Note: the PDK is modified. The flow below ran on ASAP7 with modified .lib files, in which the cells' delays, pin capacitances and power were randomly rescaled. The results are therefore not those of the original ASAP7. The other PDK files (.lef, .gds, wire RC) are unchanged.

==> src/rtl/stopwatch_pkg.sv <==
// Shared state encoding and digit limits for the stopwatch timekeeping stage.
package stopwatch_pkg;

    typedef enum logic [2:0] {
        ST_IDLE     = 3'd0,
        ST_RUN      = 3'd1,
        ST_STOP     = 3'd2,
        ST_LAP_RUN  = 3'd3,
        ST_LAP_STOP = 3'd4
    } sw_state_e;

    localparam logic [3:0] CS_MAX_DIGIT = 4'd9;
    localparam logic [3:0] SEC_TENS_MAX = 4'd5;

endpackage

==> src/rtl/stopwatch_time_counter_bcd_digit_counter.sv <==
// One BCD digit: counts 0..max when enabled, carries out on the max->0 step.
module bcd_digit_counter (
    input  logic       clk,
    input  logic       reset,
    input  logic       clr,
    input  logic       en,
    input  logic [3:0] max,
    output logic [3:0] q,
    output logic       carry
);

    logic [3:0] q_q, q_d;

    assign carry = en && (q_q == max);
    assign q     = q_q;

    // Next digit value: clear wins over increment.
    always_comb begin
        q_d = q_q;
        if (clr)
            q_d = 4'd0;
        else if (en)
            q_d = (q_q == max) ? 4'd0 : q_q + 4'd1;
    end

    // Digit register with synchronous active-low reset.
    always_ff @(posedge clk) begin
        if (!reset)
            q_q <= 4'd0;
        else
            q_q <= q_d;
    end

endmodule

==> src/rtl/stopwatch_time_counter.sv <==
// Stopwatch timekeeping: start/stop/lap/clear FSM, centisecond prescaler,
// six cascaded BCD digits (MM:SS.cc), lap freeze latch and registered outputs.
module stopwatch_time_counter
    import stopwatch_pkg::*;
#(
    parameter int TICKS_PER_CS = 1,
    parameter int MIN_MAX      = 59
) (
    input  logic       clk,
    input  logic       reset,
    input  logic       tick,
    input  logic       btn_start,
    input  logic       btn_lap,
    input  logic       btn_clear,
    output logic [3:0] cs_ones,
    output logic [3:0] cs_tens,
    output logic [3:0] sec_ones,
    output logic [3:0] sec_tens,
    output logic [3:0] min_ones,
    output logic [3:0] min_tens,
    output logic       running,
    output logic       lap_active,
    output logic       overflow
);

    localparam int              PS_W     = (TICKS_PER_CS > 1) ? $clog2(TICKS_PER_CS) : 1;
    localparam logic [PS_W-1:0] PS_LAST  = PS_W'(TICKS_PER_CS - 1);
    localparam logic [3:0]      MM_TENS  = 4'(MIN_MAX / 10);
    localparam logic [3:0]      MM_ONES  = 4'(MIN_MAX % 10);
    // Index 0 = cs_ones ... 5 = min_tens.
    localparam logic [5:0][3:0] DIG_MAX  = {CS_MAX_DIGIT, CS_MAX_DIGIT, SEC_TENS_MAX,
                                            CS_MAX_DIGIT, CS_MAX_DIGIT, CS_MAX_DIGIT};

    sw_state_e       state_q, state_d;
    logic [PS_W-1:0] ps_q, ps_d;
    logic [23:0]     lap_q, lap_d, disp_q, disp_d;
    logic            running_q, running_d, lap_act_q, lap_act_d;
    logic            wrap_q, wrap_d, ovf_q, ovf_d;
    logic            clr_cnt, count_en, cs_inc, min_wrap;
    logic [5:0]      dig_en, dig_clr, dig_carry;
    logic [5:0][3:0] live;

    // Control FSM: per-state button priority clear > start > lap; lap entry latches the pre-tick count.
    always_comb begin
        state_d = state_q;
        clr_cnt = 1'b0;
        lap_d   = lap_q;
        case (state_q)
            ST_IDLE:     if (btn_start) state_d = ST_RUN;
            ST_RUN: begin
                if (btn_start)
                    state_d = ST_STOP;
                else if (btn_lap) begin
                    state_d = ST_LAP_RUN;
                    lap_d   = live;
                end
            end
            ST_STOP: begin
                if (btn_clear) begin
                    state_d = ST_IDLE;
                    clr_cnt = 1'b1;
                end else if (btn_start)
                    state_d = ST_RUN;
            end
            ST_LAP_RUN: begin
                if (btn_start)    state_d = ST_LAP_STOP;
                else if (btn_lap) state_d = ST_RUN;
            end
            ST_LAP_STOP: begin
                if (btn_clear) begin
                    state_d = ST_IDLE;
                    clr_cnt = 1'b1;
                    lap_d   = 24'd0;
                end else if (btn_start)
                    state_d = ST_LAP_RUN;
                else if (btn_lap)
                    state_d = ST_STOP;
            end
            default:     state_d = ST_IDLE;
        endcase
    end

    // Prescaler: only ticks seen in a running registered state advance it; its wrap bumps the count.
    always_comb begin
        count_en = tick && (state_q == ST_RUN || state_q == ST_LAP_RUN);
        ps_d     = ps_q;
        cs_inc   = 1'b0;
        if (clr_cnt)
            ps_d = '0;
        else if (count_en) begin
            if (ps_q == PS_LAST) begin
                ps_d   = '0;
                cs_inc = 1'b1;
            end else
                ps_d = ps_q + PS_W'(1);
        end
    end

    // Digit chain enables/clears; minute wrap is decoded here since minutes stop at MIN_MAX, not 99.
    always_comb begin
        dig_en   = {dig_carry[4:0], cs_inc};
        // The tens carry only fires at 99, which coincides with the decode when MIN_MAX is 99.
        min_wrap = (dig_en[4] && live[5] == MM_TENS && live[4] == MM_ONES) || dig_carry[5];
        dig_clr  = {min_wrap, min_wrap, 4'b0000} | {6{clr_cnt}};
    end

    for (genvar i = 0; i < 6; i++) begin : g_dig
        bcd_digit_counter u_dig (
            .clk   (clk),
            .reset (reset),
            .clr   (dig_clr[i]),
            .en    (dig_en[i]),
            .max   (DIG_MAX[i]),
            .q     (live[i]),
            .carry (dig_carry[i])
        );
    end

    // Output stage: display source, status flags and a wrap flag delayed to line up with the zeroed display.
    always_comb begin
        lap_act_d = (state_q == ST_LAP_RUN) || (state_q == ST_LAP_STOP);
        running_d = (state_q == ST_RUN) || (state_q == ST_LAP_RUN);
        disp_d    = lap_act_d ? lap_q : live;
        wrap_d    = min_wrap;
        ovf_d     = wrap_q;
    end

    // State, prescaler, latch and output registers with synchronous active-low reset.
    always_ff @(posedge clk) begin
        if (!reset) begin
            state_q   <= ST_IDLE;
            ps_q      <= '0;
            lap_q     <= 24'd0;
            disp_q    <= 24'd0;
            running_q <= 1'b0;
            lap_act_q <= 1'b0;
            wrap_q    <= 1'b0;
            ovf_q     <= 1'b0;
        end else begin
            state_q   <= state_d;
            ps_q      <= ps_d;
            lap_q     <= lap_d;
            disp_q    <= disp_d;
            running_q <= running_d;
            lap_act_q <= lap_act_d;
            wrap_q    <= wrap_d;
            ovf_q     <= ovf_d;
        end
    end

    assign cs_ones    = disp_q[3:0];
    assign cs_tens    = disp_q[7:4];
    assign sec_ones   = disp_q[11:8];
    assign sec_tens   = disp_q[15:12];
    assign min_ones   = disp_q[19:16];
    assign min_tens   = disp_q[23:20];
    assign running    = running_q;
    assign lap_active = lap_act_q;
    assign overflow   = ovf_q;

endmodule

==> config.mk <==
export PLATFORM = asap7
export DESIGN_NAME = stopwatch_time_counter
export DESIGN_NICKNAME = d
export VERILOG_FILES = /design/src/rtl/stopwatch_pkg.sv /design/src/rtl/stopwatch_time_counter_bcd_digit_counter.sv /design/src/rtl/stopwatch_time_counter.sv
export SDC_FILE = /design/constraint.sdc
export NUM_CORES = 1
export LEC_CHECK = 0
export ABC_AREA = 1
export BC_NLDM_LIB_FILES = /design/modified/asap7sc7p5t_AO_RVT_FF_nldm_211120.lib /design/modified/asap7sc7p5t_INVBUF_RVT_FF_nldm_220122.lib /design/modified/asap7sc7p5t_OA_RVT_FF_nldm_211120.lib /design/modified/asap7sc7p5t_SIMPLE_RVT_FF_nldm_211120.lib /design/modified/asap7sc7p5t_SEQ_RVT_FF_nldm_220123.lib
export BUFFER_PORTS_ARGS = -buffer_cell BUFx2_ASAP7_75t_R
export CAP_MARGIN = 30
export CORE_MARGIN = 2
export CORE_UTILIZATION = 30
export CORNER = BC
export CTS_BUF_LIST = BUFx16f_ASAP7_75t_R
export DETAILED_ROUTE_END_ITERATION = 6
export PLACE_DENSITY = 0.46
export SLEW_MARGIN = 20
export SYNTH_ARGS = -nofsm -noshare
export SYNTH_HDL_FRONTEND = slang
export SYNTH_SLANG_ARGS = --single-unit
==> constraint.sdc <==
# times in ps, capacitances in fF
create_clock -name clk -period 580 [get_ports clk]
set_input_delay 58 -clock clk [delete_from_list [all_inputs] [get_ports clk]]
set_output_delay 58 -clock clk [all_outputs]
set_load 3 [all_outputs]
==> asap7_excerpts/config.mk <==
# Some lines of asap7/config.mk
# A value set with ?= is a default, which the design's own settings replace.
export DONT_USE_CELLS          = *x1p*_ASAP7* *xp*_ASAP7*
export DONT_USE_CELLS          += SDF* ICG*
export MIN_ROUTING_LAYER       ?= M2
export MIN_CLK_ROUTING_LAYER   ?= M4
export MAX_ROUTING_LAYER       ?= M7
==> asap7_excerpts/tech.lef <==
# Some lines of asap7/lef/asap7_tech_1x_201209.lef
LAYER M2
  TYPE ROUTING ;
  DIRECTION HORIZONTAL ;
  WIDTH 0.018 ;
  PITCH 0.045 0.036 ;
END M2
LAYER M3
  TYPE ROUTING ;
  DIRECTION VERTICAL ;
  PITCH 0.036 ;
  WIDTH 0.018 ;
END M3
LAYER M4
  TYPE ROUTING ;
  DIRECTION HORIZONTAL ;
  PITCH 0.048 ;
  WIDTH 0.024 ;
END M4
LAYER M5
  TYPE ROUTING ;
  DIRECTION VERTICAL ;
  PITCH 0.048 ;
  WIDTH 0.024 ;
END M5
LAYER M6
  TYPE ROUTING ;
  DIRECTION HORIZONTAL ;
  PITCH 0.064 ;
  WIDTH 0.032 ;
END M6
LAYER M7
  TYPE ROUTING ;
  DIRECTION VERTICAL ;
  PITCH 0.064 ;
  WIDTH 0.032 ;
  TYPE ROUTING ;
  DIRECTION VERTICAL ;
END M7
# Some lines of asap7/lef/asap7sc7p5t_28_R_1x_220121a.lef
SITE asap7sc7p5t
  CLASS CORE ;
  SIZE 0.054 BY 0.270 ;
END asap7sc7p5t
==> asap7_excerpts/setRC.tcl <==
# Some lines of asap7/setRC.tcl
# kohm/um and fF/um, for estimates until the routed wires are extracted.
set_layer_rc -layer M2 -resistance 4.62311E-02 -capacitance 1.84542E-01
set_layer_rc -layer M3 -resistance 3.63251E-02 -capacitance 1.53955E-01
set_layer_rc -layer M4 -resistance 2.03083E-02 -capacitance 1.89434E-01
set_layer_rc -layer M5 -resistance 1.93005E-02 -capacitance 1.71593E-01
set_layer_rc -layer M6 -resistance 1.18619E-02 -capacitance 1.76146E-01
set_layer_rc -layer M7 -resistance 1.25311E-02 -capacitance 1.47030E-01
set_wire_rc -signal -resistance 3.23151E-02 -capacitance 1.73323E-01
set_wire_rc -clock -resistance 5.13971E-02 -capacitance 1.44549E-01
==> asap7_excerpts/modified/cells.lib <==
/* modified .lib (not the original values) */
/* An excerpt, not the whole library; the values are the modified ones that the flow read. It holds,
   for a selection of cell families, the type with the most instances after synthesis (run 1). Some
   cells of the worst setup path after synthesis (run 1) are included. Delay tables are given for
   some arcs of that path, cut to the rows and columns near its slews and loads. The other tables
   are samples, cut to their first index points. Units and nominal conditions, the same in each
   file, are given once. Other cells, attributes and tables are omitted. */
/* /design/modified/asap7sc7p5t_AO_RVT_FF_nldm_211120.lib (modified) */
library (asap7sc7p5t_AO_RVT_FF_nldm_211120) {
  delay_model : table_lookup;
  capacitive_load_unit (1,ff);
  leakage_power_unit : "1pW";
  time_unit : "1ps";
  voltage_unit : "1V";
  input_threshold_pct_fall : 50;
  input_threshold_pct_rise : 50;
  nom_voltage : 0.77;
  output_threshold_pct_fall : 50;
  output_threshold_pct_rise : 50;
  slew_lower_threshold_pct_fall : 10;
  slew_lower_threshold_pct_rise : 10;
  slew_upper_threshold_pct_fall : 90;
  slew_upper_threshold_pct_rise : 90;
  lu_table_template (delay_template_7x7_x1) {
    variable_1 : input_net_transition;
    variable_2 : total_output_net_capacitance;
  }
  cell (AOI22x1_ASAP7_75t_R) {
    area : 0.1458;
    leakage_power () {
      value : 98.1624;
    }
    pin (Y) {
      direction : output;
      function : "(!A1 * !B1) + (!A1 * !B2) + (!A2 * !B1) + (!A2 * !B2)";
      timing () {
        related_pin : "A1";
        timing_sense : negative_unate;
        timing_type : combinational;
        cell_rise (delay_template_7x7_x1) {
          index_1 ("5, 10");
          index_2 ("0.72, 1.44, 2.88");
          values ( \
            "8.04258, 9.75015, 13.0498", \
            "9.41877, 11.1181, 14.4705" \
          );
        }
      }
    }
    pin (A1) {
      direction : input;
      capacitance : 1.63052;
    }
    pin (A2) {
      direction : input;
      capacitance : 1.81555;
    }
    pin (B1) {
      direction : input;
      capacitance : 1.50034;
    }
    pin (B2) {
      direction : input;
      capacitance : 1.69804;
    }
  }
}
/* /design/modified/asap7sc7p5t_INVBUF_RVT_FF_nldm_220122.lib (modified) */
library (asap7sc7p5t_INVBUF_RVT_FF_nldm_211120) {
  lu_table_template (delay_template_7x7_x1) {
    variable_1 : input_net_transition;
    variable_2 : total_output_net_capacitance;
  }
  cell (BUFx2_ASAP7_75t_R) {
    area : 0.0729;
    leakage_power () {
      value : 67.8433;
    }
    pin (Y) {
      direction : output;
      function : "A";
      timing () {
        related_pin : "A";
        timing_sense : positive_unate;
        timing_type : combinational;
        cell_rise (delay_template_7x7_x1) {
          index_1 ("5, 10");
          index_2 ("1.44, 2.88");
          values ( \
            "12.448, 14.6914", \
            "13.9437, 16.1814" \
          );
        }
      }
    }
    pin (A) {
      direction : input;
      capacitance : 0.55396;
    }
  }
  cell (INVx1_ASAP7_75t_R) {
    area : 0.04374;
    leakage_power () {
      value : 38.4871;
    }
    pin (Y) {
      direction : output;
      function : "!A";
    }
    pin (A) {
      direction : input;
      capacitance : 0.799948;
    }
  }
  cell (INVx3_ASAP7_75t_R) {
    area : 0.0729;
    pin (Y) {
      direction : output;
      function : "!A";
      timing () {
        related_pin : "A";
        timing_sense : negative_unate;
        timing_type : combinational;
        cell_rise (delay_template_7x7_x1) {
          index_1 ("10, 20");
          index_2 ("2.88, 5.76");
          values ( \
            "6.08488, 8.36081", \
            "7.9554, 10.9409" \
          );
        }
      }
    }
    pin (A) {
      direction : input;
      capacitance : 2.29256;
    }
  }
}
/* /design/modified/asap7sc7p5t_OA_RVT_FF_nldm_211120.lib (modified) */
library (asap7sc7p5t_OA_RVT_FF_nldm_211120) {
  lu_table_template (delay_template_7x7_x1) {
    variable_1 : input_net_transition;
    variable_2 : total_output_net_capacitance;
  }
  power_lut_template (power_template_7x7_x1) {
    variable_1 : input_transition_time;
    variable_2 : total_output_net_capacitance;
  }
  cell (OA21x2_ASAP7_75t_R) {
    area : 0.10206;
    leakage_power () {
      value : 94.7144;
    }
    pin (Y) {
      direction : output;
      function : "(A1 * B) + (A2 * B)";
      timing () {
        related_pin : "A1";
        timing_sense : positive_unate;
        timing_type : combinational;
        cell_rise (delay_template_7x7_x1) {
          index_1 ("5, 10");
          index_2 ("1.44, 2.88");
          values ( \
            "18.6205, 21.6333", \
            "20.3604, 23.3739" \
          );
        }
      }
      internal_power () {
        related_pin : "B";
        when : "(!A1 * A2)";
        rise_power (power_template_7x7_x1) {
          index_1 ("5, 10");
          index_2 ("1.44, 2.88");
          values ( \
            "0.30954, 0.323865", \
            "0.301129, 0.314503" \
          );
        }
      }
    }
    pin (A1) {
      direction : input;
      capacitance : 0.822415;
    }
    pin (A2) {
      direction : input;
      capacitance : 0.862492;
    }
    pin (B) {
      direction : input;
      capacitance : 0.846307;
    }
  }
}
/* /design/modified/asap7sc7p5t_SIMPLE_RVT_FF_nldm_211120.lib (modified) */
library (asap7sc7p5t_SIMPLE_RVT_FF_nldm_250407) {
  lu_table_template (delay_template_7x7) {
    variable_1 : input_net_transition;
    variable_2 : total_output_net_capacitance;
  }
  power_lut_template (power_template_7x7) {
    variable_1 : input_transition_time;
    variable_2 : total_output_net_capacitance;
  }
  cell (AND3x1_ASAP7_75t_R) {
    area : 0.08748;
    cell_leakage_power : 54.1651;
    leakage_power () {
      value : 54.1651;
    }
    pin (Y) {
      direction : output;
      function : "(A * B * C)";
    }
    pin (A) {
      direction : input;
      capacitance : 0.666388;
    }
    pin (B) {
      direction : input;
      capacitance : 0.624696;
    }
    pin (C) {
      direction : input;
      capacitance : 0.658325;
    }
  }
  cell (AND3x2_ASAP7_75t_R) {
    area : 0.10206;
    pin (Y) {
      direction : output;
      function : "(A * B * C)";
      timing () {
        related_pin : "C";
        timing_sense : positive_unate;
        timing_type : combinational;
        cell_rise (delay_template_7x7) {
          index_1 ("20, 40");
          index_2 ("1.44, 2.88");
          values ( \
            "27.6293, 31.1732", \
            "30.0641, 33.6766" \
          );
        }
      }
    }
    pin (A) {
      direction : input;
      capacitance : 0.667209;
    }
    pin (B) {
      direction : input;
      capacitance : 0.624582;
    }
    pin (C) {
      direction : input;
      capacitance : 0.658428;
    }
  }
  cell (NAND2x1_ASAP7_75t_R) {
    area : 0.08748;
    cell_leakage_power : 71.5623;
    leakage_power () {
      value : 71.5623;
    }
    pin (Y) {
      direction : output;
      function : "(!A) + (!B)";
    }
    pin (A) {
      direction : input;
      capacitance : 1.18688;
    }
    pin (B) {
      direction : input;
      capacitance : 1.1886;
    }
  }
  cell (NAND2x2_ASAP7_75t_R) {
    area : 0.1458;
    pin (Y) {
      direction : output;
      function : "(!A) + (!B)";
      timing () {
        related_pin : "B";
        timing_sense : negative_unate;
        timing_type : combinational;
        cell_rise (delay_template_7x7) {
          index_1 ("10, 20, 40");
          index_2 ("1.44, 2.88, 5.76");
          values ( \
            "11.8052, 14.9624, 20.9367", \
            "15.1537, 19.3176, 25.9528", \
            "20.0713, 25.4835, 34.193" \
          );
        }
      }
    }
    pin (A) {
      direction : input;
      capacitance : 2.309;
    }
    pin (B) {
      direction : input;
      capacitance : 2.44394;
    }
  }
  cell (NOR2x1_ASAP7_75t_R) {
    area : 0.08748;
    cell_leakage_power : 24.7714;
    leakage_power () {
      value : 24.7714;
    }
    pin (Y) {
      direction : output;
      function : "(!A * !B)";
      internal_power () {
        related_pin : "B";
        rise_power (power_template_7x7) {
          index_1 ("5, 10, 20");
          index_2 ("0.72, 1.44, 2.88");
          values ( \
            "0.780921, 0.798968, 0.813483", \
            "0.760856, 0.775822, 0.795546", \
            "0.75731, 0.764904, 0.777483" \
          );
        }
      }
    }
    pin (A) {
      direction : input;
      capacitance : 1.27464;
    }
    pin (B) {
      direction : input;
      capacitance : 1.2919;
    }
  }
  cell (NOR2x2_ASAP7_75t_R) {
    area : 0.1458;
    pin (Y) {
      direction : output;
      function : "(!A * !B)";
      timing () {
        related_pin : "B";
        timing_sense : negative_unate;
        timing_type : combinational;
        cell_fall (delay_template_7x7) {
          index_1 ("10, 20, 40, 80");
          index_2 ("1.44, 2.88, 5.76");
          values ( \
            "6.84671, 8.72739, 12.0762", \
            "8.48824, 10.9754, 14.9595", \
            "10.6846, 13.9176, 19.1263", \
            "13.6063, 17.8533, 24.7218" \
          );
        }
      }
    }
    pin (A) {
      direction : input;
      capacitance : 2.46672;
    }
    pin (B) {
      direction : input;
      capacitance : 2.6051;
    }
  }
  cell (OR4x1_ASAP7_75t_R) {
    area : 0.10206;
    cell_leakage_power : 46.4373;
    leakage_power () {
      value : 46.4373;
    }
    pin (Y) {
      direction : output;
      function : "(A) + (B) + (C) + (D)";
      timing () {
        related_pin : "A";
        timing_sense : positive_unate;
        timing_type : combinational;
        cell_rise (delay_template_7x7) {
          index_1 ("5, 10, 20");
          index_2 ("0.72, 1.44, 2.88");
          values ( \
            "9.96841, 12.0266, 15.8866", \
            "11.3927, 13.4534, 17.3247", \
            "13.3561, 15.4579, 19.3621" \
          );
        }
      }
    }
    pin (A) {
      direction : input;
      capacitance : 0.755469;
    }
    pin (B) {
      direction : input;
      capacitance : 0.705692;
    }
    pin (C) {
      direction : input;
      capacitance : 0.704184;
    }
    pin (D) {
      direction : input;
      capacitance : 0.725009;
    }
  }
  cell (XOR2x2_ASAP7_75t_R) {
    area : 0.16038;
    cell_leakage_power : 97.7864;
    leakage_power () {
      value : 97.7864;
    }
    pin (Y) {
      direction : output;
      function : "(A * !B) + (!A * B)";
      timing () {
        related_pin : "A";
        timing_sense : non_unate;
        timing_type : combinational;
        cell_rise (delay_template_7x7) {
          index_1 ("5, 10");
          index_2 ("1.44, 2.88");
          values ( \
            "22.0626, 24.5318", \
            "23.4641, 25.9372" \
          );
        }
      }
    }
    pin (A) {
      direction : input;
      capacitance : 1.35432;
    }
    pin (B) {
      direction : input;
      capacitance : 1.47117;
    }
  }
}
/* /design/modified/asap7sc7p5t_SEQ_RVT_FF_nldm_220123.lib (modified) */
library (asap7sc7p5t_SEQ_RVT_FF_nldm_220123) {
  lu_table_template (delay_template_7x7) {
    variable_1 : input_net_transition;
    variable_2 : total_output_net_capacitance;
  }
  power_lut_template (passive_power_template_7x1) {
    variable_1 : input_transition_time;
  }
  cell (DFFHQNx1_ASAP7_75t_R) {
    area : 0.2916;
    leakage_power () {
      value : 120.558;
    }
    pin (QN) {
      direction : output;
      function : "IQN";
      timing () {
        related_pin : "CLK";
        timing_sense : non_unate;
        timing_type : rising_edge;
        cell_rise (delay_template_7x7) {
          index_1 ("5, 10");
          index_2 ("5.76, 11.52, 23.04");
          values ( \
            "57.3309, 75.0447, 108.796", \
            "59.0623, 76.7906, 110.529" \
          );
        }
      }
    }
    pin (CLK) {
      direction : input;
      capacitance : 0.52201;
      internal_power () {
        when : "(!D * !QN)";
        fall_power (passive_power_template_7x1) {
          index_1 ("5, 10");
          values ( \
            "0.656944, 0.651641" \
          );
        }
      }
    }
    pin (D) {
      direction : input;
      capacitance : 0.62135;
    }
    ff (IQN,IQNN) {
      clocked_on : "CLK";
      next_state : "!D";
    }
  }
}
Results with the modified .lib:
### The excerpt's cells in the synthesized netlist (run 1)

Instances and area:

| library cell | number | area (µm²) |
|---|---|---|
| INVx1 | 85 | 3.718 |
| DFFHQNx1 | 79 | 23.036 |
| NOR2x1 | 64 | 5.599 |
| OA21x2 | 57 | 5.817 |
| AOI22x1 | 24 | 3.499 |
| NOR2x2 | 17 | 2.479 |
| BUFx2 | 13 | 0.948 |
| AND3x1 | 10 | 0.875 |
| XOR2x2 | 7 | 1.123 |
| NAND2x1 | 7 | 0.612 |
| INVx3 | 6 | 0.437 |
| OR4x1 | 5 | 0.510 |
| NAND2x2 | 3 | 0.437 |
| AND3x2 | 2 | 0.204 |
| other types (18) | 56 | 6.328 |
| total | 435 | 55.623 |

### Cell delays on the worst setup path before layout (run 1)

OpenSTA, ideal clock, no wires.

| launch | value |
|---|---|
| path kind | register to register |
| clock arrival at the launching flip-flop | 0.0 ps |

Arcs:

| library cell | arc | edges | input slew (ps) | fanout | load (fF) | cell delay (ps) |
|---|---|---|---|---|---|---|
| DFFHQNx1 | CLK -> QN | rise -> rise | 0.0 | 4 | 7.24 | 60.1 |
| NOR3x2 | C -> Y | rise -> fall | 55.8 | 4 | 4.54 | 25.2 |
| NAND2x2 | A -> Y | fall -> rise | 28.1 | 4 | 6.77 | 33.7 |
| NOR2x2 | B -> Y | rise -> fall | 43.2 | 3 | 4.25 | 16.8 |
| INVx3 | A -> Y | fall -> rise | 19.7 | 4 | 5.26 | 10.3 |
| NOR2x2 | B -> Y | rise -> fall | 12.8 | 3 | 4.55 | 11.4 |
| NAND2x2 | B -> Y | fall -> rise | 22.2 | 3 | 2.79 | 19.7 |
| AND3x2 | C -> Y | rise -> rise | 23.6 | 1 | 0.62 | 26.0 |

| end of the path | value |
|---|---|
| arrival | 203.4 ps |
| required time | 563.0 ps |
| slack | 359.6 ps |

Results with the modified .lib:
==> results of run 1 <==
## cells by family (layout without fill, tap and decap cells)
group / Yosys count / count (layout) / synth area share, %
simple gates: 122 / 122 / 23.1
flops: 79 / 79 / 41.4
xor+xnor: 7 / 7 / 2.02
buf+inv: 118 / 152 / 11.4
compound gates: 109 / 109 / 22.1
## where the power goes
group | leakage (nW) | internal, mW | switching [mW]
registers | 10.4 | 0.189 | 0.00182
clock network | 2.70 | 0.247 | 0.0877
logic | 19.5 | 0.0172 | 0.0204
## cells in the final DEF (no fill, tap or decap), types with 11 or more instances in the layout
cell type and count:
INVx1 89, DFFHQNx1 79, NOR2x1 64, OA21x2 57, BUFx2 32, AOI22x1 24, NOR2x2 17, AO21x1 14
INVx2 11
## worst max path at each step
stage	from	to	slack, ps	depth (start not counted)
5_1_grt	state_q[0]	disp_q[12]	232	6
4_1_cts	state_q[0]	disp_q[12]	243	6
3_3_place_gp	state_q[0]	disp_q[12]	242	6
2_1_floorplan	state_q[0]	g_dig[2].u_dig.q[1]	360	7
3_5_place_dp	state_q[0]	disp_q[12]	240	6
6_report	state_q[0]	disp_q[12]	243	6
## metal layers
| metal | GRT usage (%) | vias to the layer above | wire, um |
|---|---|---|---|
| M4 | 1.99 | 29 | 60 |
| M1 | - | 1421 | - |
| M2 | 9.08 | 1808 | 436 |
| M6 | 0 | 0 | 0 |
| M7 | 0 | - | 0 |
| M5 | 1.06 | 0 | 25 |
| M3 | 8.07 | 85 | 476 |
## worst max-delay path, stage by stage (launching register included)
cell and delay (ps):
DFFHQNx1 64, NOR2x2 15, INVx2 13, NOR2x1 14
NOR2x1 74, INVx1 93, OA21x2 45
## registers in the layout, indices dropped and copies added (netlist names)
signal         cells
disp_q            24
g_dig.u_dig.q     24
lap_active         1
lap_q             24
overflow           1
ovf_d              1
running            1
state_q            3
## through the flow
stage	instance area (um2)	hold WS, ps
after floorplan	55.6	36.3
after global placement	59.2	37.2
after detailed placement	59.7	36.6
after CTS	63.2	36.9
after global routing	63.2	37.4
final	63.2	36.9
## layout make-up
cell class	count	area [um2]
multi-input cells	238	26.2
well taps	98	2.86
clock buffers	10	3.21
inverters	100	4.68
flip-flops and latches	79	23.0
repair buffers	36	2.92
fillers	905	116
clock inverters	6	0.292
## cell usage after synthesis
| master | instances |
|---|---|
| INVx1 | 85 |
| AO32x1 | 1 |
| NOR3x1 | 4 |
| AND2x2 | 3 |
| AO21x2 | 1 |
| OA211x2 | 1 |
| BUFx12f | 1 |
| NOR2x2 | 17 |
| NOR3x2 | 2 |
| AND3x2 | 2 |
| INVx3 | 6 |
| XOR2x2 | 7 |
| NAND2x1 | 7 |
| OR4x1 | 5 |
| BUFx3 | 2 |
| AOI22x1 | 24 |
| OA21x2 | 57 |
| DFFHQNx1 | 79 |
| OR4x2 | 1 |
| AO21x1 | 14 |
| AND3x1 | 10 |
| NAND2x2 | 3 |
| BUFx6f | 2 |
| BUFx2 | 13 |
| OR5x1 | 1 |
| NOR2x1 | 64 |
| AOI211x1 | 2 |
| INVx2 | 9 |
| AND4x1 | 1 |
| AND3x4 | 1 |
| AOI21x1 | 9 |
| OR3x1 | 1 |
==> out/qor.yml, run 1 <==
outcome:
  status: "completed"
drt:
  wire_per_inst_um: 1.76
  vias: 3343
  dr.pass1.iters: 2
  routed_wl_um: 997
  drt_iter0_drc: 72
  postRouteAntennaNets: 0
  via_per_inst: 5.90
  drc: 0
synthesis:
  syn_area_per_cell_um2: 0.128
  synth.area.top_cells: "DFFHQNx1, OA21x2, NOR2x1"
  synth-seq-cells: 79
  synth_area_um2: 55.6
  ys_types: 32
  synth.top_cell.area_share_pct: 41.4
  syn_inst: 435
  yosysWarnings: 1
  yosysSeqAreaShare_pct: 41.4
  synth_top_cell_by_area: "DFFHQNx1"
  syn_nets: 441
layout:
  n_antenna_cell: 0
  layout.nets: 470
  areaGrowthSynthToFinish_pct: 13.7
  final_util_pct: 35.3
  drive_gt1_share_pct: 33.7
  fin_cells: 567
worst_setup_path:
  worstSetupEndpointType: "register"
  worstPathRequired_ps: 609
  timing.rr.start: "state_q[0]"
  cp-start-kind: "register"
  worstPathArrival_ps: 365
  worst_r2r_path_depth: 6
  path_class: "register to register"
  reg2reg_to: "disp_q[12]"
  crit_fanout: 26
  r2r_setup_slack_ps: 243
timing:
  fmax_ghz: 2.97
  setup_viol: 0
  min_period_ps: 337
  setup_tns_ps: 0
  hold_viol: 0
  skew_ps: 3.78
  final_max_slew_viol_count: 0
  relSlewSlack_pct: 49.0
  rsz0062_at_grt: "false"
  setup_slack_ps: 243
  worst_pin_slew_ps: 163
  fin_crit_sh_pct: 58.1
place:
  dp.cells: 551
  hpwl_um: 709
  dp_slack_ps: 240
  gp_congestion: 0.530
  port_buffers: 32
grt:
  track_usage_pct: 4.15
  grt_pass1_vias: 3275
  grt_max_degree: 31
  gr-total-overflow: 0
  grt_pass1_wl_mm: 1.62
hold_path:
  holdCritStartpoint: "ovf_d"
  holdPathStages: 1
  hold_end: "overflow"
  min_path_type: "register to register"
clock_network:
  cts_hold_buf: 0
  clock-sinks: 79
  cts_tree: "built"
  htreeDepth: 3
  clk_pin_slew_ps: 8
  cts_buffers: 9
  cts_buffer_depth: 2
  clock_latency_ps: 37
  postCtsSetupBuffers: 0
  post_cts_resized: 0
  cts_root_buffer: "BUFx16f"
floorplanning:
  io_pins: 33
  dieArea_um2: 310
  rows: 49
  dieHeight_um: 17.6
  initial_core_util_pct: 31.0
  die_w_um: 17.6
  core_um2: 179
pwr:
  power_density_mw_per_mm2: 8910
  ir_drop_uv: 2990
  fin_total_pwr_mw: 0.563
  leakagePower_nw: 32.6
run:
  cap_violations: 0
No activity file was read; power rests on OpenSTA's default activity.
==> inputs of run 2 (changes only) <==
==> constraint.sdc (replaced) <==
# times in ps, capacitances in fF
create_clock -name clk -period 335 [get_ports clk]
set_input_delay 33.5 -clock clk [delete_from_list [all_inputs] [get_ports clk]]
set_output_delay 33.5 -clock clk [all_outputs]
set_load 3 [all_outputs]
Results with the modified .lib:
==> out/qor.yml, run 2 (same netlist as run 1, synthesis figures left out) <==
outcome:
  status: "completed"
clock_network:
  cts_hold_buf: 0  # unchanged
  cts_root_buffer: "BUFx16f"
  cts_buffers: 9  # unchanged
  cts_tree: "built"
  clk_pin_slew_ps: 8  # about the same
  clock-sinks: 79  # unchanged
  clock_latency_ps: 36  # about the same
  cts_buffer_depth: 2  # unchanged
  post_cts_resized: 0  # unchanged
  postCtsSetupBuffers: 0  # unchanged
  htreeDepth: 3  # unchanged
layout:
  n_antenna_cell: 0  # unchanged
  areaGrowthSynthToFinish_pct: 14.3
  fillers: 839  # -7.3%
  final_common_cell: "INVx1"
  drive_gt1_share_pct: 34.0  # +0.35 points
  layout.nets: 472  # +0.43%
  layout_common_cells: "INVx1, DFFHQNx1, NOR2x1"
pwr:
  sw_frac_of_total_pct: 18.7  # -0.80 points
  leakagePower_nw: 32.8  # +0.66%
  p_clk_share_pct: 61.0  # +1.6 points
  p_int_mw: 0.824  # +82%
  fin_total_pwr_mw: 1.01  # +80%
  ir_drop_uv: 6060  # +100%
  seqPwrFrac_pct: 32.6  # -1.3 points
  p_sw_mw: 0.190  # +73%
  combPwrFrac_pct: 6.4  # -0.3 points
  power_density_mw_per_mm2: 16000  # +79%
worst_setup_path:
  worstPathArrival_ps: 264  # -102 ps
  cp_slowest_cell: "DFFHQNx1"
  worstSetupEndpointType: "register"
  path_class: "register to register"
  crit_fanout: 10  # -62%
  crit_chain: "INVx1 -> NOR2x1 -> AO21x1 -> AOI21x1 -> INVx2 -> AO21x2 -> NOR2x2"
  cp-start-kind: "register"
  worstPathRequired_ps: 359  # -250 ps
  cpPeakStageDelay_ps: 62  # -31 ps
  cp_top_family: "compound AO/OA/AOI/OAI gates"
  crit_buf_inv: 2  # unchanged
timing:
  fin_crit_sh_pct: 71.6  # +14 points
  fmax_ghz: 4.17  # +40%
  relSlewSlack_pct: 55.0  # +6.0 points
  setup_viol: 0  # unchanged
  min_period_ps: 240  # -96.8 ps
  setup_tns_ps: 0  # unchanged
  hold_slack_ps: 28.1  # -8.72 ps
  final_max_slew_viol_count: 0  # unchanged
  rsz0062_at_grt: "false"
  hold_viol: 0  # unchanged
  skew_ps: 2.80  # -0.971 ps
  worst_pin_slew_ps: 144  # -19.2 ps
grt:
  grtUsagem4_pct: 1.35  # -0.64 points
  gr-usage-m3_pct: 7.82  # -0.25 points
  grt_pass1_wl_mm: 1.55  # -4.1%
  grt.busiest_layer: "M2"
  grt_use_m2_pct: 8.62  # -0.46 points
  gr-total-overflow: 0  # unchanged
  track_usage_pct: 3.98  # -0.17 points
  grt_max_degree: 31  # unchanged
  grt_pass1_vias: 3177  # -3.0%
drt:
  vias: 3380  # +1.1%
  routed_wl_um: 959  # -3.8%
  drc: 0  # unchanged
  drt_iter0_drc: 64  # -11%
  dr.pass1.iters: 2  # unchanged
  wire_per_inst_um: 1.69  # -4.0%
  via_per_inst: 5.95  # +0.93%
  postRouteAntennaNets: 0  # unchanged
floorplanning:
  io_pins: 33  # unchanged
  initial_core_util_pct: 31.0  # unchanged
  rows: 49  # unchanged
  core_um2: 179  # unchanged
  dieArea_um2: 310  # unchanged
  dieHeight_um: 17.6  # unchanged
  die_w_um: 17.6  # unchanged
place:
  gp_congestion: 0.529  # -0.26%
  hpwl_um: 683  # -3.7%
  port_buffers: 32  # unchanged
hold_path:
  min_path_type: "primary input to register"
run:
  cap_violations: 0  # unchanged
## run 2: power groups by stage
stage / Combinational, mW / Sequential [mW] / Clock (mW)
6_report: 0.0648 / 0.330 / 0.619
5_1_grt: 0.0675 / 0.330 / 0.638
4_1_cts: 0.0655 / 0.331 / 0.625
3_5_place_dp: 0.0654 / 0.338 / 0
3_3_place_gp: 0.0646 / 0.338 / 0
2_1_floorplan: 0.0586 / 0.338 / 0
## run 2: metal layers
metal	part of all wire (%)	wire [um]
M5	2.8	27
M6	0	0
M4	5.8	56
M3	48	465
M7	0	0
M2	43	409
## run 2: area by class of cell
type,count,area [um2],area share [%]
flip-flops and latches,79,23.0,36.2
clock buffers,11,3.53,5.55
inverters,100,4.68,7.36
clock inverters,4,0.190,0.298
well taps,98,2.86,4.50
repair buffers,38,3.03,4.77
multi-input cells,238,26.2,41.3
## run 2: path summary, 6_finish.rpt
path              start                   to  slack (ps)  cells past startpoint
max          state_q[0]  g_dig[4].u_dig.q[0]          95                      7
min             btn_lap           state_q[1]          28                      4
max reg2reg  state_q[0]  g_dig[4].u_dig.q[0]          95                      7
min reg2reg       ovf_d             overflow          36                      1
## run 2: worst register-to-register path, stage delays in order, from the launching register on
cell,delay [ps]
DFFHQNx1,62
INVx1,21
NOR2x1,12
AO21x1,17
AOI21x1,28
INVx2,29
AO21x2,43
NOR2x2,16
## run 2: metrics by stage
| stage | instances | util, % | setup slack (ps) | area (um2) |
|---|---|---|---|---|
| 6_report | 568 | 35.4 | 95.1 | 63.6 |
| 3_5_place_dp | 553 | 33.4 | 94.9 | 59.8 |
| 3_3_place_gp | 552 | 33.3 | 93.5 | 59.6 |
| 4_1_cts | 568 | 35.4 | 96.2 | 63.6 |
| 2_1_floorplan | 435 | - | 115 | 55.6 |
| 5_1_grt | 568 | 35.4 | 84.9 | 63.6 |
